[src/rtl/retire_trace_buf.sv]
// Retirement-trace buffer: classifies each commit event, tags it with a sequence number and queues it for a trace sink.
// Latency: 1 cycle from a commit into an empty queue to trace_valid; head fields come straight from storage.
// Backpressure: head holds while trace_ready=0; a push into a full queue with no pop is dropped and counted. Option: TRACE_FILTER_NOP_EN.
module retire_trace_buf #(
    parameter int DEPTH  = 8,
    parameter int XLEN   = 32,
    parameter int INUM_W = 32
) (
    input  logic                       clk,
    input  logic                       rst_n,
    input  logic                       trace_en,
    input  logic                       retire_valid,
    input  logic [XLEN-1:0]            retire_pc,
    input  logic                       reg_write,
    input  logic [4:0]                 rd,
    input  logic [XLEN-1:0]            wb_data,
    input  logic                       mem_read,
    input  logic                       mem_write,
    input  logic [XLEN-1:0]            mem_addr,
    input  logic [XLEN-1:0]            mem_data,
    input  logic                       trace_ready,
    output logic                       trace_valid,
    output logic [2:0]                 trace_kind,
    output logic [INUM_W-1:0]          trace_inum,
    output logic [XLEN-1:0]            trace_pc,
    output logic [XLEN-1:0]            trace_wdata,
    output logic [XLEN-1:0]            trace_addr,
    output logic [XLEN-1:0]            trace_mdata,
    output logic [4:0]                 trace_rd,
    output logic [$clog2(DEPTH):0]     count,
    output logic                       stall_req,
    output logic [15:0]                drop_count
);
    localparam int AW = $clog2(DEPTH);
    localparam int CW = AW + 1;

    localparam logic [2:0] K_NOP   = 3'd0;
    localparam logic [2:0] K_REG   = 3'd1;
    localparam logic [2:0] K_LOAD  = 3'd2;
    localparam logic [2:0] K_STORE = 3'd3;
    localparam logic [2:0] K_STU   = 3'd4;

    typedef struct packed {
        logic [2:0]        kind;
        logic [INUM_W-1:0] inum;
        logic [XLEN-1:0]   pc;
        logic [XLEN-1:0]   wdata;
        logic [XLEN-1:0]   addr;
        logic [XLEN-1:0]   mdata;
        logic [4:0]        rd;
    } trace_ent_t;

    logic [INUM_W-1:0] inum;
    logic [CW-1:0]     wptr, rptr;
    trace_ent_t        mem [DEPTH];
    trace_ent_t        new_ent, head_ent, out_ent;
    logic [2:0]        kind;
    logic              evt_vld, push, pop, full, do_push, drop;

    assign evt_vld = retire_valid & trace_en;

    always_comb begin
        kind = K_NOP;
        if (reg_write && mem_write)     kind = K_STU;
        else if (reg_write && mem_read) kind = K_LOAD;
        else if (mem_write)             kind = K_STORE;
        else if (reg_write)             kind = K_REG;
    end

    // Fields that mean nothing for the kind are stored as zero so the sink sees a canonical record.
    always_comb begin
        new_ent      = '0;
        new_ent.kind = kind;
        new_ent.inum = inum;
        new_ent.pc   = retire_pc;
        if (kind == K_REG || kind == K_LOAD || kind == K_STU) begin
            new_ent.rd    = rd;
            new_ent.wdata = wb_data;
        end
        if (kind == K_LOAD || kind == K_STORE || kind == K_STU)
            new_ent.addr = mem_addr;
        if (kind == K_STORE || kind == K_STU)
            new_ent.mdata = mem_data;
    end

`ifdef TRACE_FILTER_NOP_EN
    assign push = evt_vld & (kind != K_NOP);
`else
    assign push = evt_vld;
`endif

    assign count       = wptr - rptr;
    assign trace_valid = (wptr != rptr);
    assign full        = (count == CW'(DEPTH));
    assign stall_req   = (count >= CW'(DEPTH - 1));
    assign pop         = trace_valid & trace_ready;
    assign do_push     = push & (~full | pop);
    assign drop        = push & full & ~pop;

    always_ff @(posedge clk or negedge rst_n) begin
        if (!rst_n) begin
            wptr       <= '0;
            rptr       <= '0;
            inum       <= '0;
            drop_count <= '0;
        end else begin
            if (do_push) wptr <= wptr + CW'(1);
            if (pop)     rptr <= rptr + CW'(1);
            // Every qualified event consumes a number, so gaps in the trace reveal drops or filtering.
            if (evt_vld) inum <= inum + INUM_W'(1);
            if (drop && drop_count != 16'hFFFF) drop_count <= drop_count + 16'd1;
        end
    end

    always_ff @(posedge clk) begin
        if (do_push) mem[wptr[AW-1:0]] <= new_ent;
    end

    assign head_ent = mem[rptr[AW-1:0]];
    assign out_ent  = trace_valid ? head_ent : '0;

    assign trace_kind  = out_ent.kind;
    assign trace_inum  = out_ent.inum;
    assign trace_pc    = out_ent.pc;
    assign trace_wdata = out_ent.wdata;
    assign trace_addr  = out_ent.addr;
    assign trace_mdata = out_ent.mdata;
    assign trace_rd    = out_ent.rd;
endmodule

[config.mk]
export PLATFORM = asap7
export DESIGN_NAME = retire_trace_buf
export DESIGN_NICKNAME = d
export VERILOG_FILES = /design/src/rtl/retire_trace_buf.sv
export SDC_FILE = /design/constraint.sdc
export NUM_CORES = 1
export LEC_CHECK = 0
export ABC_AREA = 1
export BUFFER_PORTS_ARGS = -buffer_cell BUFx2_ASAP7_75t_R
export CAP_MARGIN = 20
export CORE_MARGIN = 1.5
export CORE_UTILIZATION = 55
export CORNER = WC
export DETAILED_ROUTE_END_ITERATION = 7
export HOLD_SLACK_MARGIN = 12.0
export PLACE_DENSITY = 0.85
export SETUP_SLACK_MARGIN = 50.0
export SLEW_MARGIN = 5
export SYNTH_ARGS = -nofsm -noshare
export SYNTH_HDL_FRONTEND = slang
export SYNTH_SLANG_ARGS = --single-unit
[constraint.sdc]
# times in ps, capacitances in fF
create_clock -name clk -period 1080 [get_ports clk]
set_clock_uncertainty 5 [all_clocks]
set_input_delay 216 -clock clk [delete_from_list [all_inputs] [get_ports clk]]
set_output_delay 216 -clock clk [all_outputs]
set_load 5 [all_outputs]
; Yosys cells after proc, flatten, opt, wreduce, memory -nomap -nowiden
; Memories as Yosys holds them, arrays and structs flattened.
; Index checks and enable logic that the tools add are counted.
[classes]
shifts = 0
n_div = 0
n_reduce_logical = 8
n_eq_ne = 7
multipliers = 0
order_cmp = 1
n_addsub = 5
bitwise_logic = 8
n_mux = 11
[ops]
columns = op, count
row1 = $mux 168, 1
row2 = $mux 32, 3
row3 = $add 32x1->32 const B, 1
row4 = $add 16x1->16 const B, 1
row5 = $ne 16x16->1 const B, 1
row6 = $add 4x1->4 const B, 2
row7 = $eq 3x2->1 const B, 2
row8 = $and 1x1->1, 5
row9 = $logic_or 1x1->1, 5
row10 = $mux 5, 1
row11 = $eq 4x4->1 const B, 1
row12 = $ge 4x3->1 const B, 1
row13 = $mux 2, 2
row14 = $ne 4x4->1, 1
row15 = $sub 4x4->4, 1
row16 = $eq 3x1->1 const B, 1
row17 = $eq 3x3->1 const B, 1
row18 = $logic_and 1x1->1, 3
row19 = $mux 1, 3
row20 = $mux 3, 1
row21 = $not 1->1, 2
row22 = $or 1x1->1, 1
[totals]
in_bits = 141
latchBits = 0
mem_bits_rw = 1344
mem_count = 1
reg_bits = 56
romBits = 0
word_cells = 45
output_inout_bits = 190
[memory_table]
columns = memory, depth, width, rd, rd_ports_with_merged_regs, wr, line
row1 = mem, 8, 168, 1, 0, 1, 55  ; trace_ent_t mem [DEPTH];

; Logic depth before layout (Yosys ltp)
; Gate-level depths: netlist (run 1).
[depth]
ltp_word = 8
mapped_depth = 16

; Worst setup path after synthesis (run 1)
; No wires, ideal clock.
[synth_path]
path_type = register -> output
startpoint = register rptr[1]
endpoint = output stall_req
arrival_ps = 642.7
setup_slack_ps = 216.3
path_stages_with_launch = 8
path_buffers = 3
cell_sequence = DFFASRHQNx1 > BUFx2 > INVx1 > BUFx2 > BUFx2 > FAx1 > AND2x2 > AO21x1
[synth_via]
elab_chain_len = 2
[synth_rtl]
columns = item, line
row1 = "start, declared", 54  ; logic [CW-1:0] wptr, rptr;
row2 = "start signal, assigned", 108  ; if (pop) rptr <= rptr + CW'(1);
row3 = $sub 4x4->4, 92  ; assign count = wptr - rptr;
row4 = via count[1], 30  ; output logic [$clog2(DEPTH):0] count,
row5 = $ge 4x3->1, 95  ; assign stall_req = (count >= CW'(DEPTH - 1));
row6 = "end, declared", 31  ; output logic stall_req,
; The timed path passes the listed nets, and every way through them passes these cells.

; Final worst setup path (run 1)
[layout_path]
startpoint = register rptr[0]
endpoint = output trace_wdata[8]
[layout_via]
elab_chain_len = 2
[layout_rtl]
columns = item, line
row1 = $mem_v2 8x168 or $ne 4x4->1 (tied branches), --
row2 = $mux 168 *, 120  ; assign out_ent = trace_valid ? head_ent : '0;
row3 = "end, declared", 26  ; output logic [XLEN-1:0] trace_wdata,
; Mark *: on every way between the ends. The rest lies on a longest branch, timed or not.

==> results.md, run 1 <==
- Status: finished clean
- Hold Slack: between 70 and 80 ps
- Chip width: between 40 and 50 um
- CTS H-tree lvls: 3
- Rows: ~160
- Worst Path Buf+Inv: 4
- DRT antenna net count: 0
- Worst VDD drop: roughly 3.4 mV
- Largest net degree at the start of global routing: 88
- DRT iter0 DRCs: roughly 1500
- Layout area overhead: 3.39%
- Tot GR Track Use: 0.133
- Die height: ~47 um
- Min-Delay Path Class: register to register
- Static leakage: roughly 11000 nW
- Slew @ Worst Pin: around 310 ps
- Placer Congestion: between 0.5 and 0.6
- # DRC: 0
- CP cell instances: BUFx6f, BUFx6f, BUFx5, OR3x1, OA211x2, AOI221x1, BUFx2
- Setup Crit Path Kind: register to output port
- Avg WL per Cell: 3.43 um
- Fin worst setup slack: slightly below 70 ps
- Vias in the first global route: between 60000 and 70000
- Core Util, Final: 0.572
- CP max FO: a little over 80
- Slew Limit Fails: 0
- CTS tree: done
- Setup TNS: 0 ps
- Clock Sinks: 1400
- Clock Pin Slew Worst Setup and Hold Paths: 23 ps
- Max_cap viols: 0
- Unrepaired setup endpoints after global routing: no
- Fraction of layout cells with a size suffix above 1: 0.162
- Syn avg cell area: between 0.15 and 0.2 sq um
- Period utilisation layout: 0.936
- Async S/R FF share, synth: 0.0400
- Initial core utilization: 0.554
- Crit-path most repeated cell: BUFx6f
- Detailed Place HPWL: about 16 mm
- Worst Path Required: between 800 and 900 ps
- Final Hold Violating Endpoints: 0
- Cell family with most CP delay: buffers and inverters
- Core Footprint: ~2000 sq um
- Length of the first detailed-routing pass in iterations: 6
- Vias per std cell: around 9.6
- Distinct cell type count after synthesis: 33
- Most used DFF post-synth: DFFHQNx1
- Highest Clock Rate: 989 MHz
- Antenna Cells: 0
- Total CTS buffers: 80
- Synth warn: 1
- Setup Slack @ Placement: about 120 ps
- IO buf count: 330
- CTS Hold Bufs: 0
- Synth Cell Area: ~1100 sq um
- Vias: about 70000
- CP endpoint kind: output port
- Die area: 2230 sq um
- Power per Cell Area: 6390 nW/um^2
- Fin crit period: 1011 ps
- Worst path slowest cell: BUFx5
- Boundary Pins: 331
- Worst Setup Start Kind: register
- Slew HR: 0.0291
- CP max stage delay: 138 ps
- Maximum root-to-sink buffer count: 3
- Yosys reg bits: 1400
- Syn Inst Count: 7067
- CP arrival: around 790 ps
- Detailed Route WL: about 25 mm
- # setup viols final: 0
- Grt total ovfl: 0
- Clock Latency Late Sink: 141 ps
- Clock Tree Root: BUFx16f
- Nets@finish: 7067
- First-pass GRT wire length: ~38 mm
- Sequential share of the synthesized area: 0.383
[cell families after synthesis]
logic type               Yosys count  synth area share
AO/OA/AOI/OAI                   2665             0.294
flip-flops                      1400             0.383
other                              1         0.0000406
XOR/XNOR                          49           0.00734
adder cells (fa/ha/maj)            2          0.000379
AND/OR/NAND/NOR                 1681             0.230
buffers and inverters           1269            0.0847
[power by group]
group	switching, W	internal [W]
Combinational	0.00200	0.00119
Clock	0.000452	0.000698
Sequential	0.000441	0.00232
[area by class of cell]
cell class	instances	area [sq um]
Fill cell	8403	833
Multi-Input combinational cell	4397	573
Sequential cell	1400	413
Timing Repair Buffer	539	46.5
Clock buffer	122	42.2
Inverter	450	20.2
Tap cell	408	11.9
Clock inverter	26	4.61
Tie cell	56	2.45
[layout by cell type (no fill, tap or decap), types with 3 or more instances in the layout]
| cell | netlist | layout |
|---|---|---|
| XNOR2x1 | 3 | 3 |
| BUFx6f | 61 | 53 |
| INVx1 | 446 | 440 |
| NOR2x1 | 75 | 74 |
| INVx5 | 0 | 3 |
| AND4x1 | 3 | 3 |
| AO21x1 | 679 | 679 |
| AND2x2 | 92 | 92 |
| BUFx3 | 108 | 40 |
| XOR2x2 | 44 | 44 |
| OR3x1 | 55 | 55 |
| OA211x2 | 54 | 54 |
| AND3x1 | 35 | 35 |
| NAND2x1 | 41 | 41 |
| NOR3x1 | 6 | 6 |
| OA21x2 | 232 | 232 |
| OAI21x1 | 1355 | 1355 |
| AOI21x1 | 9 | 9 |
| AOI221x1 | 336 | 336 |
| TIEHIx1 | 1 | 56 |
| AND2x4 | 8 | 8 |
| BUFx16f | 0 | 10 |
| BUFx4f | 79 | 13 |
| INVx4 | 0 | 4 |
| DFFASRHQNx1 | 56 | 56 |
| BUFx24 | 0 | 80 |
| INVx3 | 0 | 12 |
| INVx6 | 1 | 4 |
| NAND3x1 | 1365 | 1365 |
| DFFHQNx1 | 1344 | 1344 |
| BUFx2 | 541 | 403 |
| BUFx10 | 0 | 12 |
| INVx8 | 0 | 3 |
| BUFx5 | 7 | 49 |
[state kept, by name, summed over array words and instances, names as in the netlist]
name        cells
drop_count     16
mem          1344
inum           32
wptr            4
rptr            4
[worst paths after layout]
kind                                 start        endpoint  slack, ps  cells after the start
worst max-delay path               rptr[0]  trace_wdata[8]         69                      7
worst min-delay path            mem[0][16]      mem[0][16]         70                      1
worst max register to register     wptr[0]      mem[7][80]         83                     12
worst min register to register  mem[0][16]      mem[0][16]         70                      1
max in group asynchronous            rst_n         rptr[0]        785                      2
min in group asynchronous            rst_n  drop_count[11]         87                      1
[metrics by stage]
| stage | total power, W | cells | cell area, sq um |
|---|---|---|---|
| after global routing | 0.00730 | 7398 | 1110 |
| after global placement | 0.00594 | 7248 | 1070 |
| after floorplan | 0.00534 | 7122 | 1080 |
| after detailed placement | 0.00598 | 7248 | 1070 |
| final | 0.00711 | 7398 | 1110 |
| after CTS | 0.00710 | 7396 | 1110 |
[synthesized netlist by cell type (35+ instances only)]
library cell | number | share of area
NAND3x1 | 1365 | 0.20
OAI21x1 | 1355 | 0.15
DFFHQNx1 | 1344 | 0.36
AO21x1 | 679 | 0.055
BUFx2 | 541 | 0.037
INVx1 | 446 | 0.018
AOI221x1 | 336 | 0.064
OA21x2 | 232 | 0.022
BUFx3 | 108 | 0.0088
AND2x2 | 92 | 0.0075
BUFx4f | 79 | 0.0086
NOR2x1 | 75 | 0.0061
BUFx6f | 61 | 0.0083
DFFASRHQNx1 | 56 | 0.020
OR3x1 | 55 | 0.0045
OA211x2 | 54 | 0.0058
XOR2x2 | 44 | 0.0066
NAND2x1 | 41 | 0.0033
AND3x1 | 35 | 0.0028
[per-layer routing]
layer  vias to the layer above  GRT usage  part of all wire  routed length [um]
M6                           2          0           0.00012                   3
M2                       40100      0.309              0.32                8200
M4                         532     0.0346              0.15                3720
M7                           -          0          0.000079                   2
M3                        5614      0.281              0.51               12800
M5                          10     0.0210             0.025                 631
M1                       24500          -                 -                   -
[what timing repair did]
| item | CTS | global route |
|---|---|---|
| resized for setup | 11 | 6 |
| endpoints found under the setup margin | 141 | 27 |
| pin swaps | 0 | 0 |
| setup buffers | 0 | 1 |
Power figures use the tool's default switching activity.
==> inputs of run 2 (changes only) <==
BUFFER_PORTS_ARGS = default   (was -buffer_cell BUFx2_ASAP7_75t_R)
DONT_BUFFER_PORTS = 1   (was default)
PLACE_DENSITY = 0.84   (was 0.85)
==> run 2 against run 1 <==
  * The run now ends with max-slew violations unresolved
  * Final cell count fell by 4.3%
  * Via count decreased by 2.7%
  * Clock power barely moved
  * Largest cell class unchanged
  * Critical endpoint is now trace_wdata[15]
==> results.md, run 2 (synthesized netlist as in run 1, its figures left out) <==
- WL M4: 3.37 mm (-9.5%)
- Failing checks: max-slew violations
- Worst Path Buf+Inv: 3 (-1)
- DRT antenna net count: 0 (unchanged)
- CP endpoint kind: output port
- Chip width: 47.3 um (unchanged)
- Layout area overhead: 1.19%
- CTS tree: done
- Tot GR Track Use: 0.132 (-0.00104)
- CTS H-tree lvls: 3 (unchanged)
- Nets@finish: 6754 (-4.4%)
- Final non-filler cell total: 7080 (-4.3%)
- Crit-path most repeated cell: OA21x2
- Highest Clock Rate: 996 MHz (+0.74%)
- Vias: 68800 (-2.7%)
- Largest net degree at the start of global routing: 91 (+3.4%)
- Die area: 2230 sq um (unchanged)
- Comb power frac: 0.432 (-0.017)
- Placed insts: 6933 (-4.3%)
- Setup TNS: 0 ps (unchanged)
- Most common cell after layout, fill and taps aside: NAND3x1
- Hold Slack: 40.5 ps (-29.6 ps)
- DRT iter0 DRCs: 1462 (+0.48%)
- Worst Setup Start Kind: register
- Total power: 0.00686 W (-3.5%)
- Min-Delay Path Class: input pin to async pin
- Initial core utilization: 0.554 (unchanged)
- Clock Power Share: 0.165 (+0.003)
- Grt total ovfl: 0 (unchanged)
- CP max FO: 56 (-31%)
- Clock Latency Late Sink: 137 ps (-3 ps)
- # DRC: 0 (unchanged)
- Switch share: 0.410 (+0.00289)
- Fin crit period: 1004 ps (-7.40 ps)
- Period utilisation layout: 0.930 (-0.00685)
- Placer Congestion: 0.584 (+0.86%)
- Final Hold Violating Endpoints: 0 (unchanged)
- Detailed Place HPWL: 15.6 mm (+0.39%)
- Commonest non-fill, non-tap cells in the layout: NAND3x1, OAI21x1, DFFHQNx1
- Cell Int Power: 0.00404 W (-4.0%)
- M3 Wirelength: 12.7 mm (-0.80%)
- Slew @ Worst Pin: 338 ps (+27.4 ps)
- Sw Pwr: 0.00281 W (-2.8%)
- CP max stage delay: 138 ps (about the same)
- Total CTS buffers: 80 (unchanged)
- Slew HR: -0.0564 (-0.0855)
- Detailed Route WL: 25.2 mm (-0.96%)
- Setup Crit Path Kind: register to output port
- CTS Hold Bufs: 0 (unchanged)
- Core Footprint: 1950 sq um (unchanged)
- Worst path slowest cell: DFFASRHQNx1
- Die height: 47.3 um (unchanged)
- Fraction of layout cells with a size suffix above 1: 0.122 (-0.0401)
- Vias in the first global route: 62000 (-1.6%)
- Power per Cell Area: 6290 nW/um^2 (-1.4%)
- Maximum root-to-sink buffer count: 3 (unchanged)
- IO buf count: 0 (-100%)
- Worst VDD drop: 5.02 mV (+47%)
- Clock Tree Root: BUFx16f
- Max_cap viols: 0 (unchanged)
- Status: finished, violations left
- # setup viols final: 0 (unchanged)
- Routed length on M2: 8.26 mm (+0.82%)
- Worst Path Required: 859 ps (about the same)
- Seq pwr share: 0.403 (+0.014)
- Unrepaired setup endpoints after global routing: yes
- Vias per std cell: 9.72 (+1.6%)
- Avg WL per Cell: 3.55 um (+3.5%)
- Slew Limit Fails: 34 (+34)
- Length of the first detailed-routing pass in iterations: 7 (+1)
- CP arrival: 783 ps (-7 ps)
- Rows: 163 (unchanged)
- Clock Sinks: 1400 (unchanged)
- Static leakage: 11000 nW (-2.9%)
- First-pass GRT wire length: 37.2 mm (-1.3%)
- CP cell instances: INVx4, BUFx5, BUFx6f, OA21x2, OA21x2, AOI221x1
- Cell family with most CP delay: buffers and inverters
- Boundary Pins: 331 (unchanged)
- Clock Pin Slew Worst Setup and Hold Paths: 21 ps (-2 ps)
- Antenna Cells: 0 (unchanged)
- Max reg flops: 1344 (unchanged)
[run 2: layout make-up]
class	count	area (sq um)
clock buffers	121	41.6
flip-flops and latches	1400	413
repair buffers	226	24.1
tie cells	56	2.45
clock inverters	22	3.91
multi-input cells	4397	573
inverters	450	20.1
well taps	408	11.9
fillers	8325	856
[run 2: layer usage]
| metal | GRT usage | share of wire |
|---|---|---|
| M7 | 0 | 0 |
| M6 | 0 | 0 |
| M5 | 0.0260 | 0.031 |
| M4 | 0.0327 | 0.13 |
| M3 | 0.280 | 0.51 |
| M2 | 0.303 | 0.33 |
[run 2: power by group through the flow]
stage / clock [W] / combinational, W / sequential [W]
after floorplan: 0 / 0.00259 / 0.00275
after CTS: 0.00113 / 0.00296 / 0.00276
after detailed placement: 0 / 0.00295 / 0.00281
final: 0.00113 / 0.00296 / 0.00276
after global placement: 0 / 0.00292 / 0.00279
after global routing: 0.00117 / 0.00309 / 0.00280
[run 2: worst paths after layout]
| path | endpoint | from | cells past startpoint | slack [ps] |
|---|---|---|---|---|
| setup / recovery | trace_wdata[15] | rptr[2] | 6 | 76 |
| hold / removal | drop_count[11] | rst_n | 0 | 40 |
| setup reg to reg | mem[3][157] | wptr[0] | 12 | 95 |
| hold reg to reg | mem[1][22] | mem[1][22] | 1 | 70 |
| max in group asynchronous | rptr[2] | rst_n | 0 | 994 |
| min in group clk | mem[1][22] | mem[1][22] | 1 | 70 |
[run 2: stage by stage]
| stage | util | area, sq um | setup slack [ps] |
|---|---|---|---|
| 2_1_floorplan | - | 1080 | 216 |
| 6_report | 0.560 | 1090 | 76.1 |
| 3_5_place_dp | 0.536 | 1040 | 144 |
| 4_1_cts | 0.560 | 1090 | 42.6 |
| 3_3_place_gp | 0.536 | 1040 | 167 |
| 5_1_grt | 0.560 | 1090 | 41.3 |
[run 2: repair_timing]
item	4_1_cts	5_1_grt
setup buffers	0	4
endpoints found under the setup margin	162	108
resized for setup	22	20
pin swaps	2	3
==> inputs of run 3 (changes only) <==
CTS_BUF_LIST = BUFx2_ASAP7_75t_R BUFx4_ASAP7_75t_R BUFx8_ASAP7_75t_R   (was default)
==> run 3 against run 2 <==
  * The flow now finishes without violations
  * Global-route usage is 0.071 points higher
  * Worst setup slack better by 1.8 ps
  * First-iteration DRC count is 4.9% lower
  * Die area stayed put
  * Hold slack better by 16 ps
  * Final cell count is 2.4% higher
  * Via count is 1.1% higher
  * Cell area hardly changed
  * Flip-flop and latch count stayed put
  * Clock-buffer cell count is 163 higher
  * Routed wire length is 0.42% higher
==> results.md, run 3 (synthesized netlist as in run 1, its figures left out) <==
- Detailed Route WL: 25.3 mm (+0.42%)
- Worst Setup Start Kind: register
- Slew @ Worst Pin: 296 ps (-42.1 ps)
- Max reg flops: 1344 (unchanged)
- Static leakage: 10800 nW (-1.1%)
- Clock Tree Root: BUFx8
- CP cell instances: BUFx6f, BUFx3, BUFx12f, BUFx10, OR3x1, OA211x2, AOI221x1
- Period utilisation layout: 0.928 (-0.00171)
- Most common cell after layout, fill and taps aside: NAND3x1
- Sw Pwr: 0.00281 W (-0.17%)
- Fin crit period: 1002 ps (-1.85 ps)
- Final Hold Violating Endpoints: 0 (unchanged)
- R2R cell count: 12 (unchanged)
- Core Util, Final: 0.561 (about the same)
- Fraction of layout cells with a size suffix above 1: 0.143 (+0.0218)
- IO buf count: 0 (unchanged)
- CP arrival: 781 ps (-2 ps)
- Nets@finish: 6851 (+1.4%)
- Flop-to-flop setup slack: 106 ps (+11 ps)
- Setup Crit Path Kind: register to output port
- Slew Limit Fails: 0 (-100%)
- Vias: 69600 (+1.1%)
- CP max FO: 67 (+20%)
- Hold depth: 2
- Highest Clock Rate: 998 MHz (+0.18%)
- Total CTS buffers: 172 (+110%)
- Worst VDD drop: 4.72 mV (-5.8%)
- Clock Power Share: 0.152 (-0.013)
- Placer Congestion: 0.584 (unchanged)
- Core Footprint: 1950 sq um (unchanged)
- Worst R2R Start: wptr[0]
- CTS tree: done
- Slew HR: 0.0753 (+0.132)
- Clock Pin Slew Worst Setup and Hold Paths: 23 ps (+2 ps)
- CP max stage delay: 93 ps (-45 ps)
- Die area: 2230 sq um (unchanged)
- Cell Int Power: 0.00395 W (-2.3%)
- Initial core utilization: 0.554 (unchanged)
- Layout area overhead: 1.28% (about the same)
- # setup viols final: 0 (unchanged)
- Worst Path Buf+Inv: 4 (+1)
- Status: finished clean
- Detailed Place HPWL: 15.6 mm (unchanged)
- Comb power frac: 0.439 (+0.007)
- DRT antenna net count: 0 (unchanged)
- Setup TNS: 0 ps (unchanged)
- Placed insts: 6933 (unchanged)
- DRT iter0 DRCs: 1391 (-4.9%)
- Vias in the first global route: 62700 (+1.1%)
- Min-Delay Path Class: input pin to register
- Cell family with most CP delay: buffers and inverters
- Largest net degree at the start of global routing: 91 (unchanged)
- Worst path slowest cell: DFFASRHQNx1
- Tot GR Track Use: 0.133 (+0.000713)
- WP depth: 7 (+1)
- Final non-filler cell total: 7249 (+2.4%)
- Crit. Startpoint: rptr[0]
- CP endpoint kind: output port
- Grt total ovfl: 0 (unchanged)
- Die height: 47.3 um (unchanged)
- Antenna Cells: 0 (unchanged)
- Boundary Pins: 331 (unchanged)
- Max_cap viols: 0 (unchanged)
- Length of the first detailed-routing pass in iterations: 8 (+1)
- Clock Sinks: 1400 (unchanged)
- Vias per std cell: 9.60 (-1.2%)
- Clock Latency Late Sink: 166 ps (+28 ps)
- Power per Cell Area: 6200 nW/um^2 (-1.5%)
- Seq pwr share: 0.409 (+0.006)
- CTS H-tree lvls: 4 (+1)
- Beginning of the worst hold path: retire_pc[0]
- Unrepaired setup endpoints after global routing: yes
- First-pass GRT wire length: 37.3 mm (+0.36%)
- Chip width: 47.3 um (unchanged)
- Switch share: 0.415 (+0.00525)
- # DRC: 0 (unchanged)
- Maximum root-to-sink buffer count: 3 (unchanged)
- Worst Path Required: 859 ps (about the same)
- Commonest non-fill, non-tap cells in the layout: NAND3x1, OAI21x1, DFFHQNx1
- Rows: 163 (unchanged)
- Avg WL per Cell: 3.49 um (-1.9%)
-- run 3: area by class of cell --
cell class	instances	area (sq um)
flip-flops and latches	1400	413
fillers	8418	855
inverters	450	20.2
clock buffers	284	43.2
tie cells	56	2.45
well taps	408	11.9
multi-input cells	4397	573
repair buffers	231	25.1
clock inverters	23	2.17
-- run 3: timing repair --
item                       in CTS  in global routing
gates cloned                    1                  1
hold buffers                    1                  0
pin swaps                       3                  4
setup endpoints to repair     168                114
hold endpoints to repair       56                  0
setup buffers                   3                  3
-- run 3: stage by stage --
stage          worst slack, ps  hold WS (ps)  cell area, sq um  total power [W]
6_report                  77.9          56.3              1090          0.00676
3_5_place_dp               144          70.4              1040          0.00576
5_1_grt                   45.2          34.4              1090          0.00697
2_1_floorplan              216          67.9              1080          0.00534
4_1_cts                   52.4          34.8              1090          0.00676
3_3_place_gp               167          69.4              1040          0.00571
-- run 3: worst register-to-register path: cells and delay by family (launching register included) --
family / cells / stage delay (ps)
and+or+nand+nor: 3 / 196
DFF: 1 / 133
buffers and inverters: 5 / 376
AOI/OAI and AO/OA: 2 / 58
adders and majority gates: 2 / 175
-- run 3: per-layer routing --
layer / global-route usage / wire, um
M3: 0.277 / 12600
M7: 0 / 0
M5: 0.0297 / 870
M6: 0 / 11
M2: 0.303 / 8240
M4: 0.0369 / 3520
-- run 3: final timing paths --
kind	to
worst max-delay path	trace_wdata[8]
worst min-delay path	mem[1][101]
worst max register to register	mem[3][154]
worst min register to register	mem[4][121]
max in group asynchronous	inum[26]
min in group asynchronous	drop_count[10]
-- run 3: power groups by stage --
stage          combinational, W  clock [W]  sequential (W)
5_1_grt                 0.00310    0.00107         0.00280
3_5_place_dp            0.00295          0         0.00281
3_3_place_gp            0.00292          0         0.00279
4_1_cts                 0.00297    0.00103         0.00276
2_1_floorplan           0.00259          0         0.00275
6_report                0.00297    0.00103         0.00276
